File: config.mk
export PLATFORM = asap7
export DESIGN_NAME = seg_scan_ctrl
export DESIGN_NICKNAME = d
export VERILOG_FILES = /design/src/rtl/seg_scan_ctrl.sv
export SDC_FILE = /design/constraint.sdc
export NUM_CORES = 1
export LEC_CHECK = 0
export ABC_AREA = 1
export ABC_CLOCK_PERIOD_IN_PS = 540
export BUFFER_PORTS_ARGS = -buffer_cell BUFx3_ASAP7_75t_R
export CORE_UTILIZATION = 35
export CORNER = TC
export DETAILED_ROUTE_END_ITERATION = 12
export HOLD_SLACK_MARGIN = 15.0
export MAX_ROUTING_LAYER = M5
export PLACE_DENSITY = 0.63
export SYNTH_ARGS = -nofsm -noshare
export SYNTH_HDL_FRONTEND = slang
export SYNTH_SLANG_ARGS = --single-unit
File: constraint.sdc
# times in ps, capacitances in fF
create_clock -name clk -period 540 [get_ports clk]
set_input_delay 162 -clock clk [delete_from_list [all_inputs] [get_ports clk]]
set_output_delay 162 -clock clk [all_outputs]
set_load 10 [all_outputs]
File: src/rtl/seg_scan_ctrl.sv
// seg_scan_ctrl: signed binary to sign+BCD (shift-add-3) with time-multiplexed digit scan.
// Build option: SEG_LEADING_ZERO_BLANK_EN blanks leading zero digits at display load.
module seg_scan_ctrl #(
    parameter int WIDTH    = 6,
    parameter int DIGITS   = 2,
    parameter int SCAN_DIV = 16
) (
    input  logic              clk,
    input  logic              rst_n,
    input  logic [WIDTH-1:0]  bin,
    input  logic              load,
    output logic              busy,
    output logic              done,
    output logic [DIGITS:0]   digit_sel,
    output logic [3:0]        digit_val
);
    localparam int CW = $clog2(WIDTH + 1);
    localparam int DW = (SCAN_DIV > 1) ? $clog2(SCAN_DIV) : 1;
    localparam logic [3:0] MINUS = 4'b1010;
    localparam logic [3:0] BLANK = 4'b1111;

    typedef enum logic [1:0] {IDLE, CONV, DONE} state_t;

    state_t               r_state;
    state_t               w_next;
    logic [WIDTH-1:0]     r_mag;
    logic [WIDTH-1:0]     w_neg;
    logic [4*DIGITS-1:0]  r_bcd;
    logic [4*DIGITS-1:0]  w_bcd_adj;
    logic [4*DIGITS-1:0]  w_disp_next;
    logic [4*DIGITS-1:0]  r_disp;
    logic [CW-1:0]        r_cnt;
    logic [3:0]           r_sign;
    logic [3:0]           r_disp_sign;
    logic [DW-1:0]        r_div;
    logic [DIGITS:0]      r_sel;
    logic                 w_last;
`ifdef SEG_LEADING_ZERO_BLANK_EN
    logic                 w_lead;
`endif

    assign w_neg  = ~bin + {{(WIDTH-1){1'b0}}, 1'b1};
    assign w_last = (r_cnt == CW'(WIDTH - 1));

    always_ff @(posedge clk or negedge rst_n) begin
        if (!rst_n) r_state <= IDLE;
        else        r_state <= w_next;
    end

    always_comb begin
        w_next = r_state;
        busy   = 1'b0;
        done   = 1'b0;
        case (r_state)
            IDLE: if (load) w_next = CONV;
            CONV: begin
                busy = 1'b1;
                if (w_last) w_next = DONE;
            end
            DONE: begin
                busy   = 1'b1;
                done   = 1'b1;
                w_next = IDLE;
            end
            default: w_next = IDLE;
        endcase
    end

    // Add-3 correction applied before the shift so each nibble stays a valid BCD digit.
    always_comb begin
        w_bcd_adj = r_bcd;
        for (int unsigned i = 0; i < DIGITS; i++) begin
            if (r_bcd[4*i +: 4] >= 4'd5)
                w_bcd_adj[4*i +: 4] = r_bcd[4*i +: 4] + 4'd3;
        end
    end

    always_comb begin
        w_disp_next = r_bcd;
`ifdef SEG_LEADING_ZERO_BLANK_EN
        // Walk down from the top digit; digit 0 is never blanked.
        w_lead = 1'b1;
        for (int unsigned k = 0; k < DIGITS - 1; k++) begin
            if (w_lead && (r_bcd[4*(DIGITS-1-k) +: 4] == 4'd0))
                w_disp_next[4*(DIGITS-1-k) +: 4] = BLANK;
            else
                w_lead = 1'b0;
        end
`endif
    end

    always_ff @(posedge clk or negedge rst_n) begin
        if (!rst_n) begin
            r_mag       <= '0;
            r_bcd       <= '0;
            r_cnt       <= '0;
            r_sign      <= BLANK;
            r_disp      <= '0;
            r_disp_sign <= BLANK;
        end else begin
            case (r_state)
                IDLE: if (load) begin
                    r_mag  <= bin[WIDTH-1] ? w_neg : bin;
                    r_sign <= bin[WIDTH-1] ? MINUS : BLANK;
                    r_bcd  <= '0;
                    r_cnt  <= '0;
                end
                CONV: begin
                    {r_bcd, r_mag} <= {w_bcd_adj, r_mag} << 1;
                    r_cnt          <= r_cnt + 1'b1;
                end
                DONE: begin
                    r_disp      <= w_disp_next;
                    r_disp_sign <= r_sign;
                end
                default: ;
            endcase
        end
    end

    always_ff @(posedge clk or negedge rst_n) begin
        if (!rst_n) begin
            r_div <= '0;
            r_sel <= (DIGITS+1)'(1);
        end else if (r_div == DW'(SCAN_DIV - 1)) begin
            r_div <= '0;
            r_sel <= {r_sel[DIGITS-1:0], r_sel[DIGITS]};
        end else begin
            r_div <= r_div + 1'b1;
        end
    end

    assign digit_sel = r_sel;

    always_comb begin
        digit_val = '0;
        if (r_sel[DIGITS]) digit_val = r_disp_sign;
        for (int unsigned i = 0; i < DIGITS; i++) begin
            if (r_sel[i]) digit_val = r_disp[4*i +: 4];
        end
    end

endmodule
File: asap7_excerpts/config.mk
# Excerpt of asap7/config.mk
# The design's config.mk overrides what is set with ?=.
export DONT_USE_CELLS          = *x1p*_ASAP7* *xp*_ASAP7*
export DONT_USE_CELLS          += SDF* ICG*
export PLACE_DENSITY ?= 0.60
export MIN_ROUTING_LAYER       ?= M2
export MIN_CLK_ROUTING_LAYER   ?= M4
export MAX_ROUTING_LAYER       ?= M7
File: asap7_excerpts/tech.lef
# Excerpt of asap7/lef/asap7_tech_1x_201209.lef
LAYER M2
  TYPE ROUTING ;
  DIRECTION HORIZONTAL ;
  WIDTH 0.018 ;
  PITCH 0.045 0.036 ;
END M2
LAYER M3
  TYPE ROUTING ;
  DIRECTION VERTICAL ;
  PITCH 0.036 ;
  WIDTH 0.018 ;
END M3
LAYER M4
  TYPE ROUTING ;
  DIRECTION HORIZONTAL ;
  PITCH 0.048 ;
  WIDTH 0.024 ;
END M4
LAYER M5
  TYPE ROUTING ;
  DIRECTION VERTICAL ;
  PITCH 0.048 ;
  WIDTH 0.024 ;
END M5
LAYER M6
  TYPE ROUTING ;
  DIRECTION HORIZONTAL ;
  PITCH 0.064 ;
  WIDTH 0.032 ;
END M6
LAYER M7
  TYPE ROUTING ;
  DIRECTION VERTICAL ;
  PITCH 0.064 ;
  WIDTH 0.032 ;
  TYPE ROUTING ;
  DIRECTION VERTICAL ;
END M7
# Excerpt of asap7/lef/asap7sc7p5t_28_R_1x_220121a.lef
SITE asap7sc7p5t
  CLASS CORE ;
  SIZE 0.054 BY 0.270 ;
END asap7sc7p5t
File: asap7_excerpts/setRC.tcl
# Excerpt of asap7/setRC.tcl
# kohm/um and fF/um, for estimates until the routed wires are extracted.
set_layer_rc -layer M2 -resistance 4.62311E-02 -capacitance 1.84542E-01
set_layer_rc -layer M3 -resistance 3.63251E-02 -capacitance 1.53955E-01
set_layer_rc -layer M4 -resistance 2.03083E-02 -capacitance 1.89434E-01
set_layer_rc -layer M5 -resistance 1.93005E-02 -capacitance 1.71593E-01
set_layer_rc -layer M6 -resistance 1.18619E-02 -capacitance 1.76146E-01
set_layer_rc -layer M7 -resistance 1.25311E-02 -capacitance 1.47030E-01
set_wire_rc -signal -resistance 3.23151E-02 -capacitance 1.73323E-01
set_wire_rc -clock -resistance 5.13971E-02 -capacitance 1.44549E-01
File: asap7_excerpts/cells.lib
/* Parts of the Liberty data used for synthesis and timing (excerpt, values as in the source). It
   holds, for a selection of cell families, the type with the most instances after synthesis. Some
   cells of the worst setup path after synthesis are included. Delay tables are given for some arcs
   of that path. Units and nominal conditions, the same in each file, are given once. Other cells,
   attributes and tables are omitted. */
/* asap7/lib/NLDM/asap7sc7p5t_AO_RVT_TT_nldm_211120.lib.gz */
library (asap7sc7p5t_AO_RVT_TT_nldm_211120) {
  delay_model : table_lookup;
  capacitive_load_unit (1,ff);
  leakage_power_unit : "1pW";
  time_unit : "1ps";
  voltage_unit : "1V";
  nom_temperature : 25;
  nom_voltage : 0.7;
  operating_conditions (PVT_0P7V_25C) {
    process : 1;
    temperature : 25;
    voltage : 0.7;
  }
  cell (AO21x1_ASAP7_75t_R) {
    area : 0.08748;
    leakage_power () {
      value : 121.333;
    }
    pin (Y) {
      direction : output;
      function : "(A1 * A2) + (B)";
      max_capacitance : 46.08;
    }
    pin (A1) {
      direction : input;
      capacitance : 0.556025;
      rise_capacitance : 0.556025;
      fall_capacitance : 0.547479;
    }
    pin (A2) {
      direction : input;
      capacitance : 0.57002;
      rise_capacitance : 0.57002;
      fall_capacitance : 0.56961;
    }
    pin (B) {
      direction : input;
      capacitance : 0.570737;
      rise_capacitance : 0.56451;
      fall_capacitance : 0.570737;
    }
  }
}
/* asap7/lib/NLDM/asap7sc7p5t_INVBUF_RVT_TT_nldm_220122.lib.gz */
library (asap7sc7p5t_INVBUF_RVT_TT_nldm_211120) {
  lu_table_template (delay_template_7x7_x1) {
    variable_1 : input_net_transition;
    variable_2 : total_output_net_capacitance;
  }
  cell (INVx1_ASAP7_75t_R) {
    area : 0.04374;
    leakage_power () {
      value : 51.1588;
    }
    pin (Y) {
      direction : output;
      function : "!A";
      max_capacitance : 46.08;
      timing () {
        related_pin : "A";
        timing_sense : negative_unate;
        timing_type : combinational;
        cell_fall (delay_template_7x7_x1) {
          index_1 ("5, 10, 20, 40, 80, 160, 320");
          index_2 ("0.72, 1.44, 2.88, 5.76, 11.52, 23.04, 46.08");
          values ( \
            "6.00518, 8.39622, 13.0781, 22.4237, 41.1426, 78.379, 153.031", \
            "7.71302, 10.1596, 14.8368, 24.1492, 42.761, 80.0613, 154.617", \
            "10.1061, 13.3743, 18.4017, 27.697, 46.399, 83.5346, 158.105", \
            "13.269, 17.8226, 24.5832, 35.049, 53.655, 90.7296, 165.181", \
            "17.3575, 23.7179, 33.1966, 47.1425, 68.0362, 105.158, 179.514", \
            "22.5185, 31.2389, 44.3655, 63.7283, 92.1292, 134.491, 208.906", \
            "28.6074, 40.4989, 58.5851, 85.3283, 124.678, 182.428, 267.697" \
          );
        }
      }
    }
    pin (A) {
      direction : input;
      capacitance : 0.619928;
      rise_capacitance : 0.619928;
      fall_capacitance : 0.619647;
    }
  }
}
/* asap7/lib/NLDM/asap7sc7p5t_SEQ_RVT_TT_nldm_220123.lib */
library (asap7sc7p5t_SEQ_RVT_TT_nldm_220123) {
  lu_table_template (delay_template_7x7) {
    variable_1 : input_net_transition;
    variable_2 : total_output_net_capacitance;
  }
  cell (DFFASRHQNx1_ASAP7_75t_R) {
    area : 0.37908;
    leakage_power () {
      value : 288.555;
    }
    pin (QN) {
      direction : output;
      function : "IQN";
      max_capacitance : 46.08;
      timing () {
        related_pin : "CLK";
        timing_sense : non_unate;
        timing_type : rising_edge;
        cell_rise (delay_template_7x7) {
          index_1 ("5, 10, 20, 40, 80, 160, 320");
          index_2 ("0.72, 1.44, 2.88, 5.76, 11.52, 23.04, 46.08");
          values ( \
            "51.286, 56.4726, 65.0016, 79.1087, 103.387, 149.391, 240.437", \
            "53.0107, 58.1956, 66.7304, 80.8384, 105.117, 151.12, 242.151", \
            "56.3661, 61.5683, 70.0939, 84.197, 108.496, 154.343, 245.679", \
            "61.9452, 67.1315, 75.668, 89.7751, 114.05, 160.054, 251.087", \
            "69.8395, 75.034, 83.5705, 97.6775, 121.97, 167.944, 259.157", \
            "80.5917, 85.7686, 94.3048, 108.414, 132.658, 178.637, 269.669", \
            "94.6007, 99.7828, 108.309, 122.414, 146.703, 192.672, 283.54" \
          );
        }
      }
    }
    pin (CLK) {
      direction : input;
      capacitance : 0.462899;
      rise_capacitance : 0.462899;
      fall_capacitance : 0.461096;
    }
    pin (D) {
      direction : input;
      capacitance : 0.561679;
      rise_capacitance : 0.561679;
      fall_capacitance : 0.558755;
    }
    pin (RESETN) {
      direction : input;
      capacitance : 0.73979;
      rise_capacitance : 0.73979;
      fall_capacitance : 0.737324;
    }
    pin (SETN) {
      direction : input;
      capacitance : 1.07945;
      rise_capacitance : 1.07724;
      fall_capacitance : 1.07945;
    }
    ff (IQN,IQNN) {
      clear : "!SETN";
      clocked_on : "CLK";
      next_state : "!D";
      preset : "!RESETN";
    }
  }
}
/* asap7/lib/NLDM/asap7sc7p5t_SIMPLE_RVT_TT_nldm_211120.lib.gz */
library (asap7sc7p5t_SIMPLE_RVT_TT_nldm_211120) {
  lu_table_template (delay_template_7x7_x1) {
    variable_1 : input_net_transition;
    variable_2 : total_output_net_capacitance;
  }
  cell (OR3x1_ASAP7_75t_R) {
    area : 0.08748;
    pin (Y) {
      direction : output;
      function : "(A) + (B) + (C)";
      max_capacitance : 46.08;
      timing () {
        related_pin : "A";
        timing_sense : positive_unate;
        timing_type : combinational;
        cell_fall (delay_template_7x7_x1) {
          index_1 ("5, 10, 20, 40, 80, 160, 320");
          index_2 ("0.72, 1.44, 2.88, 5.76, 11.52, 23.04, 46.08");
          values ( \
            "25.7458, 29.3404, 35.2803, 45.5561, 64.7056, 102.143, 176.808", \
            "26.7856, 30.3813, 36.3023, 46.604, 65.7187, 103.179, 177.828", \
            "29.6559, 33.2429, 39.1567, 49.4658, 68.614, 106.062, 180.722", \
            "35.1281, 38.7962, 44.7739, 55.0552, 74.2353, 111.694, 186.353", \
            "43.2963, 47.0516, 53.1983, 63.8639, 83.2008, 120.714, 195.362", \
            "55.0486, 59.0514, 65.3853, 75.8466, 95.5756, 133.269, 208.129", \
            "72.1277, 76.5694, 83.3569, 94.335, 113.851, 151.605, 226.904" \
          );
        }
      }
    }
    pin (A) {
      direction : input;
      capacitance : 0.591509;
      rise_capacitance : 0.591509;
      fall_capacitance : 0.589412;
    }
    pin (B) {
      direction : input;
      capacitance : 0.553062;
      rise_capacitance : 0.541743;
      fall_capacitance : 0.553062;
    }
    pin (C) {
      direction : input;
      capacitance : 0.553348;
      rise_capacitance : 0.540973;
      fall_capacitance : 0.553348;
    }
  }
}
* Cells and area after synthesis, for the excerpt's cell types
** Instances and area
- DFFASRHQNx1 :: count 36, area 13.647 um^2
- INVx1 :: count 24, area 1.050 um^2
- AO21x1 :: count 22, area 1.925 um^2
- OR3x1 :: count 4, area 0.350 um^2
- other types (23) :: count 107, area 11.635 um^2
- total :: count 193, area 28.606 um^2

* Slew, load and delay along the worst setup path after synthesis
Ideal clock, no wire load.
** Launch
- Kind :: register -> output
- Launch clock arrival :: 0.0 ps
** Arc by arc
- DFFASRHQNx1 :: timing arc CLK to QN, edge in and out rise to rise, input slew 0.0 ps, fanout 6, load 3.79 fF, arc delay 67.7 ps
- INVx1 :: timing arc A to Y, edge in and out rise to fall, input slew 46.9 ps, fanout 4, load 11.69 fF, arc delay 56.7 ps
- OR3x1 :: timing arc A to Y, edge in and out fall to fall, input slew 82.8 ps, fanout 2, load 2.11 fF, arc delay 50.3 ps
- AOI22x1 :: timing arc A1 to Y, edge in and out fall to rise, input slew 22.9 ps, fanout 1, load 10.00 fF, arc delay 53.7 ps
** At the end point
- Arrival :: 228.5 ps
- Data required time :: 378.0 ps
- Setup slack :: 149.5 ps

==> flow_summary_export.csv <==
group,metric,value,unit
critical_path,path_common_cell,"INVx1",
clocking,cts_tree,"done",
routing,wl_m2,194,µm
global_route,first_global_vias,1708,
critical_path,reg2reg_depth,4,
sta,setup_violations,0,
synthesis,ys_async_sr_fraction,100.0,%
clocking,cts.clk_slew.worst_paths,33,ps
sta,hold_violations,0,
global_route,track_usage,6.339,%
critical_path,worst_r2r_endpoint,"r_disp[1]",
final_layout,nFillCells,446,
routing,totalWireLength,444,µm
global_route,grt-ovfl-total,0,
floorplan,fp.dieW,11.04,µm
sta,rsz0062_at_grt,"false",
critical_path,r2r-start,"r_state[0]",
sta,slew_headroom,63.65,%
synthesis,yosys.area.top_type,"DFFASRHQNx1",
place,dpl.hpwl,330.1,µm
global_route,grt_pass1_wl,787,µm
synthesis,synth.most_common_cell,"DFFASRHQNx1",
routing,via_per_inst,5.548,
place,place_area,32.75,µm²
critical_path,startpoint_type,"flop",
sta,clock_skew,4.840,ps
clocking,cts_root_buf,"BUFx2",
floorplan,die_h,11.04,µm
floorplan,core,79.87,µm²
power,p_leak,21.83,nW
synthesis,synth_cell_types,27,
critical_path,crit_family,"buffers and inverters",
critical_path,arrival,320,ps
synthesis,synth_top_area_share,47.71,%
floorplan,io_pins,18,
final_layout,synthToLayoutAreaGrowth,16.87,%
critical_path,cp.required,378,ps
sta,clock.fmax,2.073,GHz
routing,dr.pass1.iters,2,
critical_path,crit_type,"reg2out",
critical_path,crit_chain,"INVx1, NOR2x1, INVx1, NAND2x1, BUFx3",
sta,fin_crit_sh,89.35,%
synthesis,synth-seq-area-share,47.71,%
synthesis,postSynthCellCount,193,
sta,tns,0,ps
clocking,clock_sinks,36,
critical_path,path_buf_inv,3,
critical_path,cp_slowest_stage_delay,94,ps
synthesis,synth_seq_cells,36,
synthesis,syn_area,28.61,µm²
worst_hold_path,hold_depth,0,
final_layout,fin_area,33.43,µm²
clocking,clk_latency,52,ps
clocking,cts.repair.resized,0,
outcome,status,"completed",
run,drv_cap,0,
final_layout,final_nets,254,
clocking,cts_hold_buf,0,
clocking,cts_buffer_depth,2,
synthesis,avgSynthCellArea,0.1482,µm²
place,gp_congestion,0.5623,
critical_path,crit_fanout,12,
power,power.density,10020,nW/µm²
final_layout,final_layout_size_suffix_gt1_share,23.58,%
routing,dr_wl_m4,23,µm
floorplan,dieArea,121.9,µm²
place,numPortBuffers,17,
floorplan,start_util,35.82,%
clocking,cts_max_level,2,
worst_hold_path,hold_path_class,"reg2reg",
power,vdd_drop_max,1.663,mV
sta,slew_viol_final,0,
routing,drtIter0Drc,57,
synthesis,synth_area_leaders,"DFFASRHQNx1 48%, AO21x1 6.7%, NOR2x1 6.4%",
routing,drcViolationCount,0,
final_layout,diodes,0,
synthesis,synthTopCellsByCount,"36 x DFFASRHQNx1, 24 x INVx1, 22 x AO21x1, 21 x NOR2x1, 12 x OAI21x1",
worst_hold_path,min-delay-start,"r_div[0]",
routing,ant_nets,0,
synthesis,yosysWarnings,1,
critical_path,r2r_slack,285,ps
synthesis,ys.flop_type,"DFFASRHQNx1",
routing,dr_total_vias,1731,
clocking,cts_setup_buffers,0,
floorplan,rows,33,
critical_path,end_kind,"primary output",
worst_hold_path,hold_path_end,"r_div[0]",
clocking,cts_buffers,5,
sta,tightestPinTransition,116.3,ps
critical_path,slowest_stage,"DFFASRHQNx1",
routing,post_drt_wl_per_cell,1.423,µm
routing,routed-wl-m3,219,µm
sta,fin_crit,482.5,ps
global_route,grt_max_degree,37,
[flip-flops by register name, summed over array words and instances (netlist names)]
register     cells
r_bcd            8
r_div            4
r_mag            6
r_sign           1
r_cnt            3
r_disp           8
r_state          2
digit_sel        3
r_disp_sign      1
[cell usage in the layout (no fill, tap or decap), types with 3 or more instances in the layout]
master       synthesis  layout
XOR2x2               8       8
NOR2x1              21      21
AO21x1              22      22
BUFx2                1       7
AOI22x1              6       6
AND2x2               6       6
AO22x1               4       4
OR3x1                4       4
BUFx3                2      17
NAND2x2              3       3
OAI21x1             12      12
OA21x2               5       5
OR2x2                4       4
NAND2x1             10      10
INVx1               24      24
DFFASRHQNx1         36      36
TIEHIx1              1      36
AOI21x1              9       9
[layout make-up]
cell class | instances | area, µm² | share of cell area (%)
multi-input combinational | 122 | 12.86 | 38.47
timing repair buffer | 17 | 1.487 | 4.448
tap | 66 | 1.925 | 5.757
tie | 36 | 1.575 | 4.710
sequential | 36 | 13.65 | 40.82
clock buffer | 8 | 0.6853 | 2.050
inverter | 27 | 1.254 | 3.751
[cells by family after synthesis]
family	after synthesis	share of synthesized area, %
other	1	0.1529
AO/OA/AOI/OAI	62	23.70
buffers and inverters	34	7.187
AND/OR/NAND/NOR	52	16.77
flip-flops	36	47.71
XOR/XNOR	8	4.485
[how the worst max path moves through the flow]
| stage | from | endpoint | cells past startpoint |
|---|---|---|---|
| 4_1_cts | r_state[0] | busy | 5 |
| 6_report | r_state[0] | busy | 5 |
| 2_1_floorplan | digit_sel[0] | digit_val[0] | 3 |
| 5_1_grt | r_state[0] | busy | 5 |
| 3_5_place_dp | r_state[0] | busy | 5 |
| 3_3_place_gp | r_state[0] | busy | 5 |
[report_power, final]
group | internal (mW) | switching [mW] | total, mW
clock network | 0.0192 | 0.0251 | 0.0443
logic | 0.0725 | 0.0853 | 0.158
registers | 0.106 | 0.0267 | 0.133
total | 0.198 | 0.137 | 0.335
[metal layers]
metal | up-vias | track usage (%) | share of wire (%)
M1 | 692 | - | -
M2 | 991 | 11.16 | 44
M3 | 37 | 9.707 | 49
M4 | 11 | 1.774 | 5.2
M5 | 0 | 1.126 | 1.6
M6 | 0 | - | 0
M7 | - | - | 0
[per-stage QoR]
step / worst slack, ps / util [%] / power (mW) / hold WS, ps / cells
5_1_grt: 41.33 / 41.86 / 0.3502 / 54.35 / 312
2_1_floorplan: 149.5 / - / 0.2834 / 51.01 / 228
4_1_cts: 52.44 / 41.86 / 0.3383 / 53.24 / 312
3_3_place_gp: 123.5 / 41.00 / 0.2934 / 52.46 / 304
6_report: 57.53 / 41.86 / 0.3349 / 53.06 / 312
3_5_place_dp: 116.1 / 41.00 / 0.2951 / 52.94 / 304
No activity file was read; power rests on OpenSTA's default activity.
